`config.mk`:
```
export PLATFORM = ihp-sg13g2
export DESIGN_NAME = arb_mux_ctrl
export DESIGN_NICKNAME = d
export VERILOG_FILES = /design/src/rtl/arb_mux_ctrl_pkg.sv /design/src/rtl/rr_pick.sv /design/src/rtl/arb_mux_ctrl.sv
export SDC_FILE = /design/constraint.sdc
export NUM_CORES = 1
export LEC_CHECK = 0
export BUFFER_PORTS_ARGS = -buffer_cell sg13g2_buf_2
export CAP_MARGIN = 20
export CORE_AREA = 18 18 81 84
export DETAILED_ROUTE_END_ITERATION = 10
export DIE_AREA = 0 0 99 102
export GPL_TIMING_DRIVEN = 1
export HOLD_SLACK_MARGIN = 0.06
export PLACE_DENSITY = 0.89
export SETUP_SLACK_MARGIN = 0.2
export SLEW_MARGIN = 5
export SYNTH_ARGS = -nofsm -noshare
export SYNTH_HDL_FRONTEND = slang
export SYNTH_SLANG_ARGS = --single-unit
```
`constraint.sdc`:
```
create_clock -name clk -period 1.4 [get_ports clk]
set_clock_uncertainty 0.05 [all_clocks]
set_input_delay 0.07 -clock clk [delete_from_list [all_inputs] [get_ports clk]]
set_output_delay 0.07 -clock clk [all_outputs]
set_load 0.05 [all_outputs]
```
`src/rtl/arb_mux_ctrl_pkg.sv`:
```
// Shared types and helpers for the round-robin mux controller.
// State encodings and the width function for sel/ptr.
package arb_mux_ctrl_pkg;

  typedef enum logic [1:0] {
    ARB_IDLE  = 2'd0,
    ARB_GRANT = 2'd1
  } arb_state_t;

  function automatic int clog2(input int v);
    int r;
    r = 0;
    for (int i = 0; i < 31; i++) begin
      if ((1 << i) < v) r = i + 1;
    end
    return r;
  endfunction

endpackage

```
`src/rtl/rr_pick.sv`:
```
// Rotated priority search: first set req bit
// strictly after ptr, wrapping around to ptr itself.
module rr_pick
  import arb_mux_ctrl_pkg::*;
#(
  parameter int N = 4
) (
  input  logic [N-1:0]        req,
  input  logic [clog2(N)-1:0] ptr,
  output logic                found,
  output logic [clog2(N)-1:0] idx
);

  localparam int SW = clog2(N);

  logic [SW-1:0] cand;

  // Scan farthest offset first so the nearest hit wins.
  always_comb begin
    found = 1'b0;
    idx   = '0;
    cand  = '0;
    for (int k = N; k >= 1; k--) begin
      cand = ptr + SW'(k);
      if (req[cand]) begin
        found = 1'b1;
        idx   = cand;
      end
    end
  end

endmodule

```
`src/rtl/arb_mux_ctrl.sv`:
```
// Round-robin, burst-limited grant controller
// driving the select of a shared W-bit output mux.
module arb_mux_ctrl
  import arb_mux_ctrl_pkg::*;
#(
  parameter int N         = 4,
  parameter int W         = 8,
  parameter int MAX_BURST = 4
) (
  input  logic                clk,
  input  logic                rst_n,
  input  logic [N-1:0]        req,
  input  logic [N*W-1:0]      data_in,
  input  logic                out_ready,
  output logic [N-1:0]        gnt,
  output logic [clog2(N)-1:0] sel,
  output logic [W-1:0]        y,
  output logic                y_valid,
  output logic                busy
);

  localparam int SW = clog2(N);

  arb_state_t    state_q, state_d;
  logic [N-1:0]  gnt_q, gnt_d;
  logic [SW-1:0] sel_q, sel_d;
  logic [SW-1:0] ptr_q, ptr_d;
  logic [3:0]    cnt_q, cnt_d;

  logic          found;
  logic [SW-1:0] idx;
  logic          beat;
  logic          last;
  logic          rel;

  rr_pick #(.N(N)) u_pick (
    .req   (req),
    .ptr   (ptr_q),
    .found (found),
    .idx   (idx)
  );

  assign busy    = (state_q == ARB_GRANT);
  assign y_valid = busy & req[sel_q];
  assign y       = busy ? data_in[int'(sel_q)*W +: W] : '0;
  assign gnt     = gnt_q;
  assign sel     = sel_q;

  assign beat = y_valid & out_ready;
  assign last = (cnt_q == 4'(MAX_BURST - 1));
  assign rel  = busy & (~req[sel_q] | (beat & last));

  always_comb begin
    state_d = ARB_IDLE;
    gnt_d   = gnt_q;
    sel_d   = sel_q;
    ptr_d   = ptr_q;
    cnt_d   = cnt_q;
    case (state_q)
      ARB_GRANT: begin
        if (rel) begin
          state_d = ARB_IDLE;
          ptr_d   = sel_q;
          gnt_d   = '0;
        end else begin
          state_d = ARB_GRANT;
          if (beat) cnt_d = cnt_q + 4'd1;
        end
      end
      default: begin
        gnt_d = '0;
        if (found) begin
          state_d    = ARB_GRANT;
          gnt_d[idx] = 1'b1;
          sel_d      = idx;
          cnt_d      = '0;
        end
      end
    endcase
  end

  always_ff @(posedge clk or negedge rst_n) begin
    if (!rst_n) begin
      state_q <= ARB_IDLE;
      gnt_q   <= '0;
      sel_q   <= '0;
      ptr_q   <= SW'(N - 1);
      cnt_q   <= '0;
    end else begin
      state_q <= state_d;
      gnt_q   <= gnt_d;
      sel_q   <= sel_d;
      ptr_q   <= ptr_d;
      cnt_q   <= cnt_d;
    end
  end

endmodule
```
## Yosys cells after proc, flatten, opt, wreduce, memory -nomap -nowiden

Cells that the tools add are included.

- Register bits after elaboration: 14
- Word-level logic and storage cells: 65

- Add/subtract/negate cells: 4
- Magnitude comparators: 7
- Eq/ne operators: 5
- Shifts and indexed selects: 1
- Mux-type cells: 31
- Bitwise logic cells: 7
- Reduce and logical (&&, ||, !) cells: 5

Operators with widths:

| kind | number |
|---|---|
| $shiftx A32 B6 Y8 | 1 |
| $mux W4 | 7 |
| $lt A2 B3 Y1 const B | 6 |
| $mux W1 | 12 |
| $bmux W1 S2 | 5 |
| $mux W2 | 5 |
| $mux W8 | 1 |
| $add A2 B2 Y2 const B | 2 |
| $add A4 B1 Y4 const B | 1 |
| $and A1 B1 Y1 | 4 |
| $eq A4 B2 Y1 const B | 1 |
| $ne A2 B1 Y1 const B | 2 |
| $reduce_and A2 Y1 | 2 |
| $reduce_and A3 Y1 | 1 |
| $add A2 B1 Y2 const B | 1 |
| $demux W1 S2 | 1 |
| $eq A2 B1 Y1 const B | 1 |
| $ge A2 B1 Y1 const B | 1 |
| $ne A2 B2 Y1 const B | 1 |
| $not A1 Y1 | 2 |
| $reduce_bool A2 Y1 | 1 |
| $logic_and A1 B1 Y1 | 1 |
| $or A1 B1 Y1 | 1 |

## Logic depth before layout (Yosys ltp)

Gate-level depths: netlist of the first run.

- Depth after elaboration: 12
- Depth in mapped cells: 6
- Depth with buffers taken out: 4

## Modules after synthesis

From an unflattened synthesis of the first run, not the netlist that was laid out.

- Cell total of the unflattened synthesis: 113
- Area total of the unflattened synthesis: 1897.8 µm²

By module, submodules not included:

| module | times used | cells an instance | area an instance (µm²) | sequential area each (µm²) |
|---|---|---|---|---|
| arb_mux_ctrl | 1 | 98 | 1756.3 | 636.9 |
| rr_pick | 1 | 15 | 141.5 | 0.0 |

## Worst setup path after synthesis of the first run

OpenSTA, ideal clock, no wires.

- Path type: reg2reg
- Start: reg sel_q[1] (netlist: sel[1])
- End: reg gnt_q[0] (netlist: gnt[0])
- Data arrival time: 1.164 ns
- Path slack: 0.066 ns
- Stages on the path, launching flop included: 7
- Cell sequence: dfrbpq_1 -> buf_16 -> mux4_1 -> and2_1 -> buf_2 -> and3_1 -> a21o_1

- Longest elaborated chain between the ends: 8
- Elaborated cells between the ends (all ways): 9

Ends and longest elaborated chain:

| what | line | text |
|---|---|---|
| from (decl) | arb_mux_ctrl.sv:26 | `logic [SW-1:0] sel_q, sel_d;` |
| from (signal assigned) | arb_mux_ctrl.sv:92 | `sel_q <= sel_d;` |
| $bmux W1 S2 | arb_mux_ctrl.sv:44 | `assign y_valid = busy & req[sel_q];` |
| $mux W1 (not written as such) | arb_mux_ctrl.sv:44 |  |
| $and A1 B1 Y1 | arb_mux_ctrl.sv:44 |  |
| net y_valid | arb_mux_ctrl.sv:18 | `output logic y_valid,` |
| $and A1 B1 Y1 | arb_mux_ctrl.sv:49 | `assign beat = y_valid & out_ready;` |
| $and A1 B1 Y1 | arb_mux_ctrl.sv:51 | `assign rel = busy & (~req[sel_q] \| (beat & last));` |
| $or A1 B1 Y1 | arb_mux_ctrl.sv:51 |  |
| $and A1 B1 Y1 | arb_mux_ctrl.sv:51 |  |
| $ne A2 B1 Y1 (no source line) | - |  |
| to (signal assigned) | arb_mux_ctrl.sv:91 | `gnt_q <= gnt_d;` |
| to (decl) | arb_mux_ctrl.sv:25 | `logic [N-1:0] gnt_q, gnt_d;` |

The timed path passes the listed nets, and every way through them passes these cells. The select of a mux whose other input is x is not followed.
A chain may end at the register's enable or synchronous reset.

## Worst setup path in the final report of the first run

- Start: reg cnt_q[2]
- End: reg ptr_q[0]

- Longest elaborated chain between the ends: 5

Ends and longest elaborated chain:

| what | line | text |
|---|---|---|
| from (decl) | arb_mux_ctrl.sv:28 | `logic [3:0] cnt_q, cnt_d;` |
| from (signal assigned) | arb_mux_ctrl.sv:94 | `cnt_q <= cnt_d;` |
| $eq A4 B2 Y1 | arb_mux_ctrl.sv:50 | `assign last = (cnt_q == 4'(MAX_BURST - 1));` |
| $and A1 B1 Y1 | arb_mux_ctrl.sv:51 |  |
| $or A1 B1 Y1 | arb_mux_ctrl.sv:51 |  |
| $and A1 B1 Y1 | arb_mux_ctrl.sv:51 |  |
| $reduce_and A2 Y1 (no source line) | - |  |
| to (signal assigned) | arb_mux_ctrl.sv:87 | `ptr_q <= SW'(N - 1);` |
| to (signal assigned) | arb_mux_ctrl.sv:93 | `ptr_q <= ptr_d;` |
| to (decl) | arb_mux_ctrl.sv:27 | `logic [SW-1:0] ptr_q, ptr_d;` |

No other way between the ends.

==> flow_summary.yaml, run 1 <==
clock_tree:
  htreeDepth: 1
  cts-root-buf: "buf_2"
  postCtsSetupBuffers: 0
  clk_pin_slew_worst_paths_ns: 0.07
  post_cts_resized: 1
  clkLatencyLatePin_ns: 0.16
  clock_sinks: 13
  cts.path.max_buffers: 2
  cts_inserted_buffers: 3
  hold_buffers: 0
  cts_tree: "built"
critical_path:
  critical_path_buf_inv_count: 0
  cp_max_fo: 6
  end_kind: "register"
  worstPathArrival_ns: 1.12
  required_ns: 1.40
  crit_slowest_cell: "nand4_1"
  crit_family: "simple AND/OR/NAND/NOR gates"
  worst-setup-path-type: "reg -> reg"
  startpoint_type: "register"
  max_stage_delay_ns: 0.28
  crit_chain: "nor2_2, nand4_1, a21o_1, mux2_1"
  reg2reg_slack_ns: 0.28
drt:
  viasPerCell: 6.10
  routedWlPerCell_um: 27.7
  antenna_left: 0
  drtIter0Drc: 86
  finalWirelength_um: 4400
  firstDrtPassIters: 4
  remaining_drc_errors: 0
  vias: 970
cells_and_area:
  num-fill-cells: 229
  ff_latch_area_um2: 640
  multi_input_area_um2: 1030
  final_cell_count_no_fill: 159
  antenna_cells: 0
  drive_gt1_frac: 0.409
  fin_area_um2: 2270
  nets: 199
  area_growth_pct: 27.9
flow_run:
  cap_violations: 0
grt:
  grt.overflow.total: 0
  grt_max_degree: 9
  grt_pass1_wl_um: 6550
  first_global_vias: 959
  track_usage: 0.0600
  antenna_found_initial: 0
place:
  place_area_um2: 2220
  place_inst: 155
  port_buffers: 54
  hpwl_um: 3780
  globalplace.congestion: 0.496
floorplanning:
  die_h_um: 102
  die_w_um: 99
  num_io_pins: 55
  placeableCoreArea_um2: 4010
  taps: 0
  die_area_um2: 10100
  initial_core_util: 0.443
  row_count: 17
yosys:
  synth_cell_types: 28
  yosysSeqAreaShare: 0.358
  syn_nets: 139
  syn-cell-area_um2: 1780
  yosys_warnings: 1
  syn_inst: 100
  synth_area_per_cell_um2: 17.8
  ys.flop_type: "dfrbpq_1"
  yosys_register_bits: 13
power_and_ir_drop:
  vdd_drop_max_v: 0.00393
  leakage_nw: 121
  p_total_mw: 2.39
  p_per_area_nw_per_um2: 1050
timing:
  holdWs_ns: 0.0759
  final_hold_viol_count: 0
  setup_tns_ns: 0
  setup_violations: 0
  tightest_slew_ns: 0.285
  relSlewSlack: 0.886
  rsz0062_at_grt: "false"
  drv_fanout: 0
  finalCritPeriodShare: 0.800
  fmax_ghz: 0.893
  slew_viol_final: 0
  fin_crit_ns: 1.12
status:
  status: "finished, final reports clean"
min_path:
  hold_path.class: "in -> async"
## flip-flops by register name, summed over array words and instances, names as in the netlist
register / cells
state_q: 1
gnt: 4
sel: 2
cnt_q: 4
ptr_q: 2
## report_power, final
| group | switching [mW] | internal (mW) |
|---|---|---|
| sequential | 0.108 | 0.730 |
| combinational | 0.811 | 0.626 |
| clock | 0.0687 | 0.0451 |
| total | 0.988 | 1.40 |
## stage by stage
step	util	setup slack, ns
after floorplan	-	0.230
after global placement	0.555	0.368
after detailed placement	0.555	0.304
after CTS	0.564	0.224
after global routing	0.567	0.205
final	0.567	0.281
## metal layers
layer	wire, um	GRT usage	vias to the layer above
Metal4	110	0	0
Metal3	1340	0.0658	22
Metal1	-	-	507
Metal2	2950	0.187	441
Metal5	0	0	-
## area by class of cell
class / count / area share
clock buffer: 3 / 0.0120
clock inverter: 1 / 0.00239
inverter: 5 / 0.0120
multi-input combinational: 78 / 0.453
sequential: 13 / 0.282
timing repair buffer: 59 / 0.239
## worst reg2reg max path: cells and delay by family, from the launching register on
| kind | cells | stage delay [ns] |
|---|---|---|
| multiplexers | 1 | 0.14 |
| AO/OA/AOI/OAI | 1 | 0.21 |
| AND/OR/NAND/NOR | 2 | 0.37 |
| flip-flops | 1 | 0.23 |
## cell usage in the layout, fill, tap and decap left out
master    netlist  layout
nand2_1         6       6
a221oi_1        2       2
mux2_1          2       2
buf_2           1      58
and2_1         10      10
or2_1           1       1
nand3_1         8       8
nand3b_1        2       2
nor2_1          6       6
a21oi_1         6       6
or2_2           1       1
dfrbpq_1       13      11
and3_2          1       1
mux4_1          9       9
and3_1          1       1
nand2b_1        3       3
a22oi_1         2       2
nand4_1         2       2
buf_1           1       3
nor2b_1         3       3
a21o_1          4       4
mux2_2          1       1
buf_8           1       1
dfrbpq_2        0       2
nor2_2          1       1
nor4_1          1       1
o21ai_1         6       6
inv_1           5       6
## worst paths after layout
path / startpoint / end / depth (start not counted)
max: cnt_q[2] / ptr_q[0] / 4
min: rst_n / cnt_q[0] / 1
max reg2reg: cnt_q[2] / ptr_q[0] / 4
min reg2reg: gnt[1] / gnt[1] / 2
max in group asynchronous: rst_n / cnt_q[1] / 2
min in group clk: out_ready / cnt_q[2] / 5
## Yosys cell counts (all sizes together), types with 3 or more instances
| cell | instances | area [um^2] |
|---|---|---|
| a21o | 4 | 50.8 |
| a21oi | 6 | 54.4 |
| and2 | 10 | 90.7 |
| buf | 4 | 85.3 |
| dfrbpq | 13 | 637 |
| inv | 5 | 27.2 |
| mux2 | 3 | 56.2 |
| mux4 | 9 | 343 |
| nand2 | 6 | 43.5 |
| nand2b | 3 | 27.2 |
| nand3 | 8 | 72.6 |
| nor2 | 7 | 54.4 |
| nor2b | 3 | 27.2 |
| o21ai | 6 | 54.4 |
## kinds of logic (layout without fill, tap and decap cells)
kind of cell / Yosys count / count (layout) / synth area share
compound gates: 20 / 20 / 0.118
buf+inv: 9 / 68 / 0.0633
flops: 13 / 13 / 0.358
mux: 12 / 12 / 0.224
simple gates: 46 / 46 / 0.236
No activity file was read; power rests on OpenSTA's default activity.
==> inputs of run 2 (changes only) <==
- clock period: 1.4 -> 1.2 ns (I/O delays scaled with it)
==> run 2 against run 1 <==
Compared with the run above: global-route usage is 0.98 points higher; flip-flop and latch count stayed put; die area stayed put; via count is 20% higher; routed wire length is 19% higher; largest power group unchanged; final area is 13% higher.
==> flow_summary.yaml, run 2 (synthesis gave the netlist of run 1 again) <==
clock_tree:
  cts_tree: "built"
  cts_inserted_buffers: 3
  cts-root-buf: "buf_2"
  htreeDepth: 1
  clock_sinks: 13
  clk_pin_slew_worst_paths_ns: 0.08
  clkLatencyLatePin_ns: 0.18
  cts.path.max_buffers: 2
drt:
  antenna_left: 0
  remaining_drc_errors: 0
  wl_metal2_um: 3200
  metal3WireLength_um: 1630
  viasPerCell: 6.50
  wl_metal4_um: 426
  finalWirelength_um: 5250
  firstDrtPassIters: 4
  drtIter0Drc: 95
  routedWlPerCell_um: 29.3
  vias: 1164
critical_path:
  r2r_end: "cnt_q[3]"
  critPathLaunch: "sel[0]"
  startpoint_type: "register"
  worst-setup-path-type: "reg -> reg"
  end_kind: "register"
  ff2ff_path_depth: 5
  worstPathArrival_ns: 1.09
  reg2reg_slack_ns: 0.1
  worstReg2RegStart: "sel[0]"
  cp_max_fo: 6
  required_ns: 1.19
  endpoint: "cnt_q[3]"
timing:
  drv_fanout: 0
  relSlewSlack: 0.871
  fin_crit_ns: 1.10
  tightest_slew_ns: 0.323
  slew_viol_final: 0
  final_hold_viol_count: 0
  fmax_ghz: 0.906
  rsz0062_at_grt: "true"
  setup_tns_ns: 0
  setup_violations: 0
  holdWs_ns: 0.198
  finalCritPeriodShare: 0.920
floorplanning:
  initial_core_util: 0.443
  placeableCoreArea_um2: 4010
  die_area_um2: 10100
  num_io_pins: 55
  die_h_um: 102
  taps: 0
  row_count: 17
  die_w_um: 99
power_and_ir_drop:
  vdd_drop_max_v: 0.00846
  leakage_nw: 115
  p_per_area_nw_per_um2: 1230
place:
  place_inst: 156
  globalplace.congestion: 0.491
  hpwl_um: 3950
  port_buffers: 54
min_path:
  hold_path.class: "in -> reg"
grt:
  grt_max_degree: 9
  track_usage: 0.0698
  grt_pass1_wl_um: 7570
  antenna_found_initial: 0
  first_global_vias: 1048
  grt.overflow.total: 0
cells_and_area:
  antenna_cells: 0
  layout_commonest_cell: "buf_2"
  area_growth_pct: 43.9
  num-fill-cells: 187
  final_cell_count_no_fill: 179
  drive_gt1_frac: 0.419
  most-common-layout-cells: "52 x buf_2, 17 x buf_1, 9 x mux4_1, 9 x and2_1"
  nets: 219
  ff_latch_area_um2: 646
  multi_input_area_um2: 1040
flow_run:
  cap_violations: 0
status:
  status: "finished, final reports clean"
==> run 2: cell types whose count changed in the layout (fill, tap and decap cells not counted), sizes merged <==
cell         change
dlygate4sd3      +1
buf             +19
==> run 2: final cells by class <==
cell class | count | area share
repair buffers | 79 | 0.319
inverters | 5 | 0.0106
clock inverters | 1 | 0.00213
clock buffers | 3 | 0.0106
multi-input cells | 78 | 0.405
flip-flops and latches | 13 | 0.252
==> run 2: worst max-delay path, stage by stage (launching register included) <==
cell and delay [ns]:
dfrbpq_2 0.23, buf_1 0.08, mux4_1 0.14, and3_2 0.19
nand4_1 0.14, a22oi_1 0.13
==> run 2: stage by stage <==
step	power [mW]	setup WS, ns	util	cell area [um^2]
floorplan	2.34	0.0448	-	1800
global placement	2.59	0.173	0.557	2230
detailed placement	2.64	0.160	0.557	2230
CTS	2.97	0.137	0.605	2430
global route	3.29	0.0278	0.638	2560
finish	3.14	0.0962	0.638	2560
==> run 2: how the worst min path moves through the flow <==
stage          startpoint        to  slack [ns]  cells after the start
3_3_place_gp        rst_n  cnt_q[2]        0.23                      1
3_5_place_dp        rst_n  cnt_q[2]        0.23                      1
5_1_grt         out_ready  cnt_q[2]        0.20                      5
2_1_floorplan       rst_n  cnt_q[0]        0.11                      0
4_1_cts         out_ready  cnt_q[2]        0.17                      5
6_report           req[2]    gnt[3]        0.20                      5
==> run 2: timing repair <==
item                                    CTS  global route
hold endpoints to repair                  5             0
setup buffers                             7            11
endpoints found under the setup margin   14            20
hold buffers                              1             0
pin swaps                                 4             6
gates resized for setup                  14             9
gates cloned                              0             0
==> run 2: power breakdown <==
part | switching, mW | total (mW) | internal, mW
combinational | 1.02 | 2.01 | 0.984
sequential | 0.135 | 0.994 | 0.859
clock | 0.0904 | 0.143 | 0.0529
total | 1.25 | 3.14 | 1.90
==> run 2: per-layer routing <==
| layer | part of all wire | vias up | GRT usage |
|---|---|---|---|
| Metal4 | 0.081 | 0 | 0.00141 |
| Metal2 | 0.61 | 549 | 0.215 |
| Metal5 | 0 | - | 0 |
| Metal3 | 0.31 | 69 | 0.0777 |
| Metal1 | - | 546 | - |
